## src/rtl/memory_control.sv

```systemverilog
// memory_control: single-port RAM arbiter between instruction fetch and data
// access. Data requests win over fetches; a watchdog aborts accesses the RAM
// never completes and raises a sticky error flag.
module memory_control #(
    parameter int unsigned TIMEOUT = 255
) (
    input  logic        CLK,
    input  logic        RST,
    input  logic        iREN,
    input  logic [31:0] iaddr,
    output logic [31:0] iload,
    output logic        ihit,
    input  logic        dREN,
    input  logic        dWEN,
    input  logic [31:0] daddr,
    input  logic [31:0] dstore,
    output logic [31:0] dload,
    output logic        dhit,
    output logic        ramREN,
    output logic        ramWEN,
    output logic [31:0] ramaddr,
    output logic [31:0] ramstore,
    input  logic [31:0] ramload,
    input  logic        ramready,
    output logic        merr
);

    localparam int unsigned WORD_W = 32;
    localparam int unsigned CNT_W  = 8;

    localparam logic [CNT_W-1:0]  CNT_LAST  = CNT_W'(TIMEOUT - 1);
    localparam logic [WORD_W-1:0] ABORT_VAL = 32'hDEAD_BEEF;

    typedef enum logic [2:0] {
        IDLE,
        DACC,
        IACC,
        DRESP,
        IRESP
    } state_t;

    state_t             state, state_d;
    logic [CNT_W-1:0]   cnt, cnt_d;
    logic               wflag, wflag_d;
    logic [WORD_W-1:0]  addr_d, store_d, iload_d, dload_d;
    logic               merr_d, ihit_d, dhit_d, ren_d, wen_d;

    // State register and registered outputs; reset is synchronous.
    always_ff @(posedge CLK) begin
        if (RST) begin
            state    <= IDLE;
            cnt      <= '0;
            wflag    <= 1'b0;
            ramaddr  <= '0;
            ramstore <= '0;
            iload    <= '0;
            dload    <= '0;
            merr     <= 1'b0;
            ihit     <= 1'b0;
            dhit     <= 1'b0;
            ramREN   <= 1'b0;
            ramWEN   <= 1'b0;
        end else begin
            state    <= state_d;
            cnt      <= cnt_d;
            wflag    <= wflag_d;
            ramaddr  <= addr_d;
            ramstore <= store_d;
            iload    <= iload_d;
            dload    <= dload_d;
            merr     <= merr_d;
            ihit     <= ihit_d;
            dhit     <= dhit_d;
            ramREN   <= ren_d;
            ramWEN   <= wen_d;
        end
    end

    // Next-state logic; outputs are decoded from the next state so they
    // line up with the state register without any input-to-output path.
    always_comb begin
        state_d = state;
        cnt_d   = cnt;
        wflag_d = wflag;
        addr_d  = ramaddr;
        store_d = ramstore;
        iload_d = iload;
        dload_d = dload;
        merr_d  = merr;

        case (state)
            IDLE: begin
                cnt_d = '0;
                if (dREN || dWEN) begin
                    addr_d  = daddr;
                    store_d = dstore;
                    wflag_d = dWEN;
                    state_d = DACC;
                end else if (iREN) begin
                    addr_d  = iaddr;
                    state_d = IACC;
                end
            end
            DACC: begin
                cnt_d = cnt + CNT_W'(1);
                if (ramready) begin
                    if (!wflag) dload_d = ramload;
                    state_d = DRESP;
                end else if (cnt == CNT_LAST) begin
                    if (!wflag) dload_d = ABORT_VAL;
                    merr_d  = 1'b1;
                    state_d = DRESP;
                end
            end
            IACC: begin
                cnt_d = cnt + CNT_W'(1);
                if (ramready) begin
                    iload_d = ramload;
                    state_d = IRESP;
                end else if (cnt == CNT_LAST) begin
                    iload_d = ABORT_VAL;
                    merr_d  = 1'b1;
                    state_d = IRESP;
                end
            end
            DRESP, IRESP: begin
                cnt_d   = '0;
                state_d = IDLE;
            end
            default: begin
                cnt_d   = '0;
                state_d = IDLE;
            end
        endcase

        dhit_d = (state_d == DRESP);
        ihit_d = (state_d == IRESP);
        ren_d  = (state_d == IACC) || ((state_d == DACC) && !wflag_d);
        wen_d  = (state_d == DACC) && wflag_d;
    end

endmodule

```

## config.mk

```make
export PLATFORM = ihp-sg13g2
export DESIGN_NAME = memory_control
export DESIGN_NICKNAME = d
export VERILOG_FILES = /design/src/rtl/memory_control.sv
export SDC_FILE = /design/constraint.sdc
export NUM_CORES = 1
export LEC_CHECK = 0
export BUFFER_PORTS_ARGS = -buffer_cell sg13g2_buf_2
export CAP_MARGIN = 20
export CORE_MARGIN = 35
export CORE_UTILIZATION = 39
export CTS_BUF_LIST = sg13g2_buf_4 sg13g2_buf_8
export CTS_CLUSTER_SIZE = 8
export DETAILED_ROUTE_END_ITERATION = 12
export GPL_TIMING_DRIVEN = 0
export PLACE_DENSITY_LB_ADDON = 0.25
export SYNTH_ARGS = -nofsm -noshare
export SYNTH_HDL_FRONTEND = slang
export SYNTH_SLANG_ARGS = --single-unit
```

## constraint.sdc

```tcl
create_clock -name CLK -period 1 [get_ports CLK]
set_input_delay 0.1 -clock CLK [delete_from_list [all_inputs] [get_ports CLK]]
set_output_delay 0.1 -clock CLK [all_outputs]
set_load 0.01 [all_outputs]
```

==> results of run 1 <==
## worst min-delay path: stages
cell      delay, ps
buf_2            50
nor2_1           40
a221oi_1         80
## state kept, by name, summed over array words and instances (netlist names)
signal,flops
iload,32
state,2
ramstore,32
cnt,8
dhit,1
merr,1
wflag,1
dload,32
ramREN,1
ramWEN,1
ihit,1
ramaddr,32
## cell type report
type / count / area share
clock buffer: 49 / 0.0566
timing repair buffer: 418 / 0.255
inverter: 53 / 0.0141
multi-input combinational: 432 / 0.232
buffer: 53 / 0.0420
clock inverter: 16 / 0.00426
tie: 144 / 0.0511
sequential: 144 / 0.346
## logic make-up (layout without fill, tap and decap cells)
| family | after synthesis | in the layout |
|---|---|---|
| flip-flops | 144 | 144 |
| AO/OA/AOI/OAI | 169 | 169 |
| AND/OR/NAND/NOR | 255 | 255 |
| buffers and inverters | 112 | 589 |
| other | 1 | 144 |
| XOR/XNOR | 8 | 8 |
## metrics by stage
stage | util | TNS, ps
6_report | 0.691 | -23600
2_1_floorplan | - | -3050
4_1_cts | 0.661 | -22380
3_5_place_dp | 0.531 | -53110
3_3_place_gp | 0.518 | -21960
5_1_grt | 0.691 | -34480
## report_power, final
group          internal (µW)  switching, µW
Clock                   3630           1940
Combinational           1510           1290
Sequential              8290            148
Total                  13400           3370
## repair_timing
| action | CTS | global route |
|---|---|---|
| setup buffers | 48 | 25 |
| hold buffers | 41 | 0 |
| endpoints found under the setup margin | 134 | 135 |
| pin swaps | 109 | 52 |
| endpoints found under the hold margin | 48 | 0 |
| gates resized for setup | 234 | 111 |
## metal layers
layer   part of all wire  GRT usage  routed length [µm]  vias to the layer above
Metal1                 -          -                   -                     3528
Metal2              0.52      0.215               22000                     3251
Metal3              0.44      0.143               18700                      163
Metal4             0.031   0.000805                1320                        2
Metal5           0.00019          0                   8                        -
## synth_stat cells (all sizes together)
cell type / instances
xor2: 4
buf: 59
nor2b: 2
nand2: 149
a21oi: 113
xnor2: 4
tiehi: 1
nor4: 3
dfrbpq: 144
and3: 2
or2: 1
nor2: 70
nand3: 20
o21ai: 7
and2: 2
nor3: 2
a22oi: 1
inv: 53
or3: 1
nand4: 2
nand3b: 1
a221oi: 48
## path summary, 6_finish.rpt
kind	start	end	slack, ps
max	cnt[4]$_SDFF_PP0_	dload[23]$_SDFFE_PP0P_	-310
min reg2reg	iload[4]$_SDFFE_PP0P_	iload[4]$_SDFFE_PP0P_	290
max reg2reg	cnt[4]$_SDFF_PP0_	dload[23]$_SDFFE_PP0P_	-310
min	ramload[3]	dload[3]$_SDFFE_PP0P_	30
==> impl_metrics.toml, run 1 <==
[critical_path]
slowest_delay_ps = 180
cp_max_fo = 7
critPathRequiredTime_ps = 1160
worstRegToRegCells = 9
path_cells = "nand4_1, buf_2, nor4_2, buf_2, o21ai_1, buf_4, buf_8, buf_16, a221oi_1"
critPathCaptureType = "flip-flop"
critPathKind = "flip-flop to flip-flop"
worstPathArrival_ps = 1460
path_delay_family = "buffers and inverters"
path_buf_inv = 5
cp-start-kind = "flip-flop"
cp_common_cell = "buf_2"
crit_cells = 9
slowest_stage = "dfrbpq_2"

[finish]
diodes = 0
mostFrequentLayoutCell = "buf_2"
final_net_count = 1429
layoutNonFillerInstCount = 1309
drive_above_1_share = 0.452
multi_input_area_um2 = 4730
fill_cells = 1396
register_area_um2 = 7070
layout_common_cells = "281 x buf_2, 144 x tiehi, 138 x dfrbpq_1"
final_area_um2 = 20400
synthToLayoutAreaGrowth_pct = 73.4

[place]
place_ws_ps = -555
dpl-instance-area_um2 = 15700
io_buffer_count = 265
dp_hpwl_mm = 30.4
gp_congestion = 0.620
place_inst = 1149

[sta]
final_max_slew_viol_count = 0
fanout_violations = 1
rsz0062_at_grt = "yes"
hold_viol = 0
fin_skew_ps = 7.68
fin_crit_sh = 1.31
period_needed_ps = 1310
worst_slack_ps = -306
hold_ws_ps = 34.0
slew-limit-headroom = 0.879
tightest_slew_ps = 305
finalSetupViolations = 128
fmax_ghz = 0.766

[grt]
grt_pass1_wl_mm = 56.5
grt_overflow = 0
grt_pass1_vias = 7086
antenna_found_initial = 0
grt_max_degree = 17
grtUsageTotal = 0.0877

[routing]
drcViolationCount = 0
ant_nets = 0
vias = 6944
wl_per_cell_um = 32.1
drt_iter0_markers = 420
first_pass_iters = 4
wl_mm = 42.0
routed_via_density = 5.30

[power]
static-leakage-power_uw = 0.752
total_power_uw = 16800
p_per_area_nw_per_um2 = 822
ir_drop_mv = 10.0

[die]
start_util = 0.399
rows = 45
die_h_um = 244
die_area_um2 = 59500
dieWidth_um = 244
core_area_um2 = 29600
io_pins = 267
n_tap_cell = 0

[clock_tree]
clockBufferDepth = 3
cts_root_buffer = "buf_8"
cts_tree = "done"
cts.clk_slew.worst_paths_ps = 30
clock-sinks = 144
numCtsBuffers = 49
htreeDepth = 5
clk_latency_ps = 310

[logic_synthesis]
synth_compound_area_frac = 0.152
postSynthAreaPerCell_um2 = 17.1
netlist_area_um2 = 11800
yosysWarnings = 1
yosysSeqAreaShare = 0.599
yosysTopAreaCell = "dfrbpq_1"
synthXorXnorAreaFrac = 0.00985
yosys-top-cells-area = "dfrbpq_1 60%, nand2_1 9.2%, a21oi_1 8.7%"
synth_cells = 689
synth.distinct_cells = 27
yosys.area_share.simple = 0.167
muxShareOfSynthArea = 0
synth_comb_area_leader = "simple AND/OR/NAND/NOR gates"
ys_ff_latch = 144
synth.top_cell.area_share = 0.599

[min_path]
hold_path.class = "primary input to flip-flop"
holdPathStages = 3

[outcome]
outcome = "finished, violations left"
violations = "fanout limit, setup timing"

[flow_run]
drv_cap = 0
(Power assumes the default switching activity.)
==> run 2: changes to the inputs <==
- MAX_ROUTING_LAYER: unset -> Metal4
- SKIP_LAST_GASP: unset -> 1
==> impl_metrics.toml, run 2 (synthesis results as in run 1) <==
[die]
core_area_um2 = 29600
io_pins = 267
die_h_um = 244
n_tap_cell = 0
start_util = 0.399
die_area_um2 = 59500
dieWidth_um = 244
rows = 45

[critical_path]
cp_max_fo = 7
critPathKind = "flip-flop to flip-flop"
cp-start-kind = "flip-flop"
critPathCaptureType = "flip-flop"
critPathRequiredTime_ps = 1160
worstPathArrival_ps = 1480

[finish]
fin_util = 0.688
fill_cells = 1414
layout_common_cells = "281 x buf_2, 144 x tiehi, 138 x dfrbpq_1"
drive_above_1_share = 0.439
layoutNonFillerInstCount = 1311
diodes = 0
final_net_count = 1431
mostFrequentLayoutCell = "buf_2"
synthToLayoutAreaGrowth_pct = 72.5

[routing]
wl_per_cell_um = 32.1
drcViolationCount = 0
vias = 6949
ant_nets = 0
first_pass_iters = 4
drt_iter0_markers = 359
wl_mm = 42.1
routed_via_density = 5.30

[clock_tree]
cts_root_buffer = "buf_8"
htreeDepth = 5
clockBufferDepth = 3
clock-sinks = 144
cts_tree = "done"
numCtsBuffers = 49
clk_latency_ps = 310
cts.clk_slew.worst_paths_ps = 30

[place]
dp_hpwl_mm = 30.4
place_inst = 1149
place_ws_ps = -555
gp_congestion = 0.781
io_buffer_count = 265

[sta]
fin_skew_ps = 13.5
tightest_slew_ps = 326
rsz0062_at_grt = "yes"
fmax_ghz = 0.754
final_max_slew_viol_count = 0
hold_viol = 0
fanout_violations = 1
fin_crit_sh = 1.33
slew-limit-headroom = 0.870
finalSetupViolations = 131
period_needed_ps = 1330
worst_slack_ps = -326

[outcome]
violations = "fanout limit, setup timing"
outcome = "finished, violations left"

[grt]
grt_overflow = 0
grt_pass1_vias = 7133
grtUsageTotal = 0.121
grt_pass1_wl_mm = 56.6
grt_max_degree = 17
antenna_found_initial = 0

[power]
p_per_area_nw_per_um2 = 823
static-leakage-power_uw = 0.754
ir_drop_mv = 15.2

[flow_run]
drv_cap = 0

[min_path]
hold_path.class = "primary input to flip-flop"
run 2: cell types whose count changed in the layout (fill, tap and decap cells not counted), sizes merged:
cell	before	now
buf	479	481
run 2: where the power goes:
part,switching [µW],internal [µW]
combinational,1270,1480
clock,1910,3630
sequential,145,8290
total,3330,13400
run 2: critical path, stage by stage, from the launching register on:
cell and delay [ps]:
dfrbpq_2 180, nand4_1 120, buf_2 110, nor4_2 130, buf_2 130, o21ai_1 60
buf_4 120, buf_8 90, buf_16 80, a221oi_1 150
run 2: metal layers:
layer | global-route usage | vias to the layer above | wire [µm]
Metal5 | - | - | 0
Metal4 | 0.00110 | 0 | 1420
Metal3 | 0.143 | 176 | 18900
Metal2 | 0.213 | 3249 | 21800
Metal1 | - | 3524 | -
run 2: worst paths after layout:
path / to / depth (start not counted) / slack [ps] / startpoint
max: dload[23]$_SDFFE_PP0P_ / 9 / -330 / cnt[4]$_SDFF_PP0_
min reg2reg: iload[4]$_SDFFE_PP0P_ / 2 / 290 / iload[4]$_SDFFE_PP0P_
max reg2reg: dload[23]$_SDFFE_PP0P_ / 9 / -330 / cnt[4]$_SDFF_PP0_
min: dload[30]$_SDFFE_PP0P_ / 3 / 30 / ramload[30]
run 2: what timing repair did:
item,4_1_cts,5_1_grt
endpoints found under the hold margin,48,0
pin swaps,107,52
setup buffers,48,25
hold buffers,41,0
gates resized for setup,224,105
endpoints found under the setup margin,134,135
run 2: cell type report:
| cell class | instances | area [µm²] | share of cell area |
|---|---|---|---|
| plain buffers | 52 | 820 | 0.0403 |
| flip-flops and latches | 144 | 7070 | 0.347 |
| tie cells | 144 | 1050 | 0.0514 |
| clock inverters | 16 | 87.1 | 0.00428 |
| clock buffers | 49 | 1160 | 0.0568 |
| inverters | 53 | 288 | 0.0142 |
| repair buffers | 421 | 5190 | 0.255 |
| multi-input cells | 432 | 4680 | 0.230 |
run 2: stage by stage:
stage	total power (µW)	hold WS [ps]	setup TNS (ps)	instance area, µm²
finish	16700	33.2	-24220	20300
global route	17300	-5.92	-35340	20300
floorplan	9220	206	-3050	12900
detailed placement	10000	275	-53110	15700
CTS	16400	13.9	-22430	19500
global placement	9940	272	-21960	15300
==> run 3: changes to the inputs <==
- CORE_ASPECT_RATIO: unset -> 0.6
- GPL_TIMING_DRIVEN: 0 -> unset
==> impl_metrics.toml, run 3 (synthesis results as in run 1) <==
[outcome]
outcome = "finished, violations left"
violations = "fanout limit, setup timing"

[sta]
tightest_slew_ps = 276
final_max_slew_viol_count = 0
hold_viol = 0
finalSetupViolations = 131
rsz0062_at_grt = "yes"
hold_ws_ps = 43.8
fin_skew_ps = 6.77
fin_crit_sh = 1.18
fmax_ghz = 0.846
tns_ps = -9920
slew-limit-headroom = 0.890
period_needed_ps = 1180
worst_slack_ps = -182
fanout_violations = 1

[power]
ir_drop_mv = 16.9
p_per_area_nw_per_um2 = 824
static-leakage-power_uw = 0.719
total_power_uw = 16600

[clock_tree]
numCtsBuffers = 49
cts_root_buffer = "buf_8"
clock-sinks = 144
clk_latency_ps = 300
clockBufferDepth = 3
cts.clk_slew.worst_paths_ps = 30
htreeDepth = 5
cts_tree = "done"

[routing]
routed_via_density = 4.95
drcViolationCount = 0
drt_iter0_markers = 344
ant_nets = 0
wl_mm = 38.1
vias = 6451
first_pass_iters = 4
wl_per_cell_um = 29.3

[finish]
layoutNonFillerInstCount = 1302
synthToLayoutAreaGrowth_pct = 70.6
mostFrequentLayoutCell = "buf_2"
drive_above_1_share = 0.452
multi_input_area_um2 = 4730
final_net_count = 1422
fin_util = 0.698
fill_cells = 1355
register_area_um2 = 7060
layout_common_cells = "284 x buf_2, 144 x tiehi, 141 x dfrbpq_1"
diodes = 0

[flow_run]
drv_cap = 0

[die]
start_util = 0.409
dieWidth_um = 294
die_area_um2 = 60300
rows = 34
io_pins = 267
core_area_um2 = 28800
die_h_um = 205
n_tap_cell = 0

[grt]
grt_pass1_wl_mm = 53.3
antenna_found_initial = 0
grt_pass1_vias = 7109
grtUsageTotal = 0.108
grt_overflow = 0
grt_max_degree = 17

[place]
gp_congestion = 0.759
dp_hpwl_mm = 29.0
place_inst = 1169
io_buffer_count = 266

[critical_path]
critPathCaptureType = "flip-flop"
critPathKind = "flip-flop to flip-flop"
cp_max_fo = 5
worstPathArrival_ps = 1320
critPathRequiredTime_ps = 1140
cp-start-kind = "flip-flop"

[min_path]
hold_path.class = "primary input to flip-flop"
run 3: cell types whose count changed in the layout (fill, tap and decap cells not counted), sizes merged:
cell	delta
buf	-8
dlygate4sd3	-1
run 3: worst paths after layout:
path	from	end	slack [ps]	depth (start not counted)
worst max-delay path	cnt[4]$_SDFF_PP0_	dload[10]$_SDFFE_PP0P_	-180	6
worst max register to register	cnt[4]$_SDFF_PP0_	dload[10]$_SDFFE_PP0P_	-180	6
worst min-delay path	ramload[25]	dload[25]$_SDFFE_PP0P_	40	3
worst min register to register	ramstore[30]$_SDFFE_PP0P_	ramstore[30]$_SDFFE_PP0P_	290	2
run 3: layout make-up:
| cell class | count | area share |
|---|---|---|
| Clock buffer | 49 | 0.0575 |
| Clock inverter | 16 | 0.00433 |
| Inverter | 53 | 0.0143 |
| Multi-Input combinational cell | 432 | 0.235 |
| Sequential cell | 144 | 0.351 |
| Tie cell | 144 | 0.0520 |
| Timing Repair Buffer | 464 | 0.285 |
run 3: stage by stage:
| stage | setup WS (ps) | instance area [µm²] |
|---|---|---|
| global placement | -92.7 | 16100 |
| CTS | -167 | 19000 |
| finish | -182 | 20100 |
| global route | -295 | 20100 |
| detailed placement | -154 | 16100 |
| floorplan | -70.1 | 12900 |
run 3: per-layer routing:
metal   up-vias  track usage  wire [µm]
Metal3       43        0.127      16300
Metal4        0            0        307
Metal1     3504            -          -
Metal2     2904        0.192      21500
Metal5        -            -          0
run 3: worst max-delay path, cell delays in order (launching register included):
cell,delay (ps)
dfrbpq_2,180
nand4_1,170
nor4_2,170
o21ai_1,120
buf_4,140
buf_8,90
a221oi_1,160
run 3: timing repair:
action,in CTS,in global routing
endpoints found under the setup margin,131,142
resized for setup,131,152
pin swaps,49,64
setup buffers,17,31
hold endpoints to repair,47,0
hold buffers,40,0
cloned,0,0
run 3: report_power, final:
part / switching, µW / internal (µW)
registers: 145 / 8290
clock network: 1890 / 3630
logic: 1190 / 1430
total: 3230 / 13300
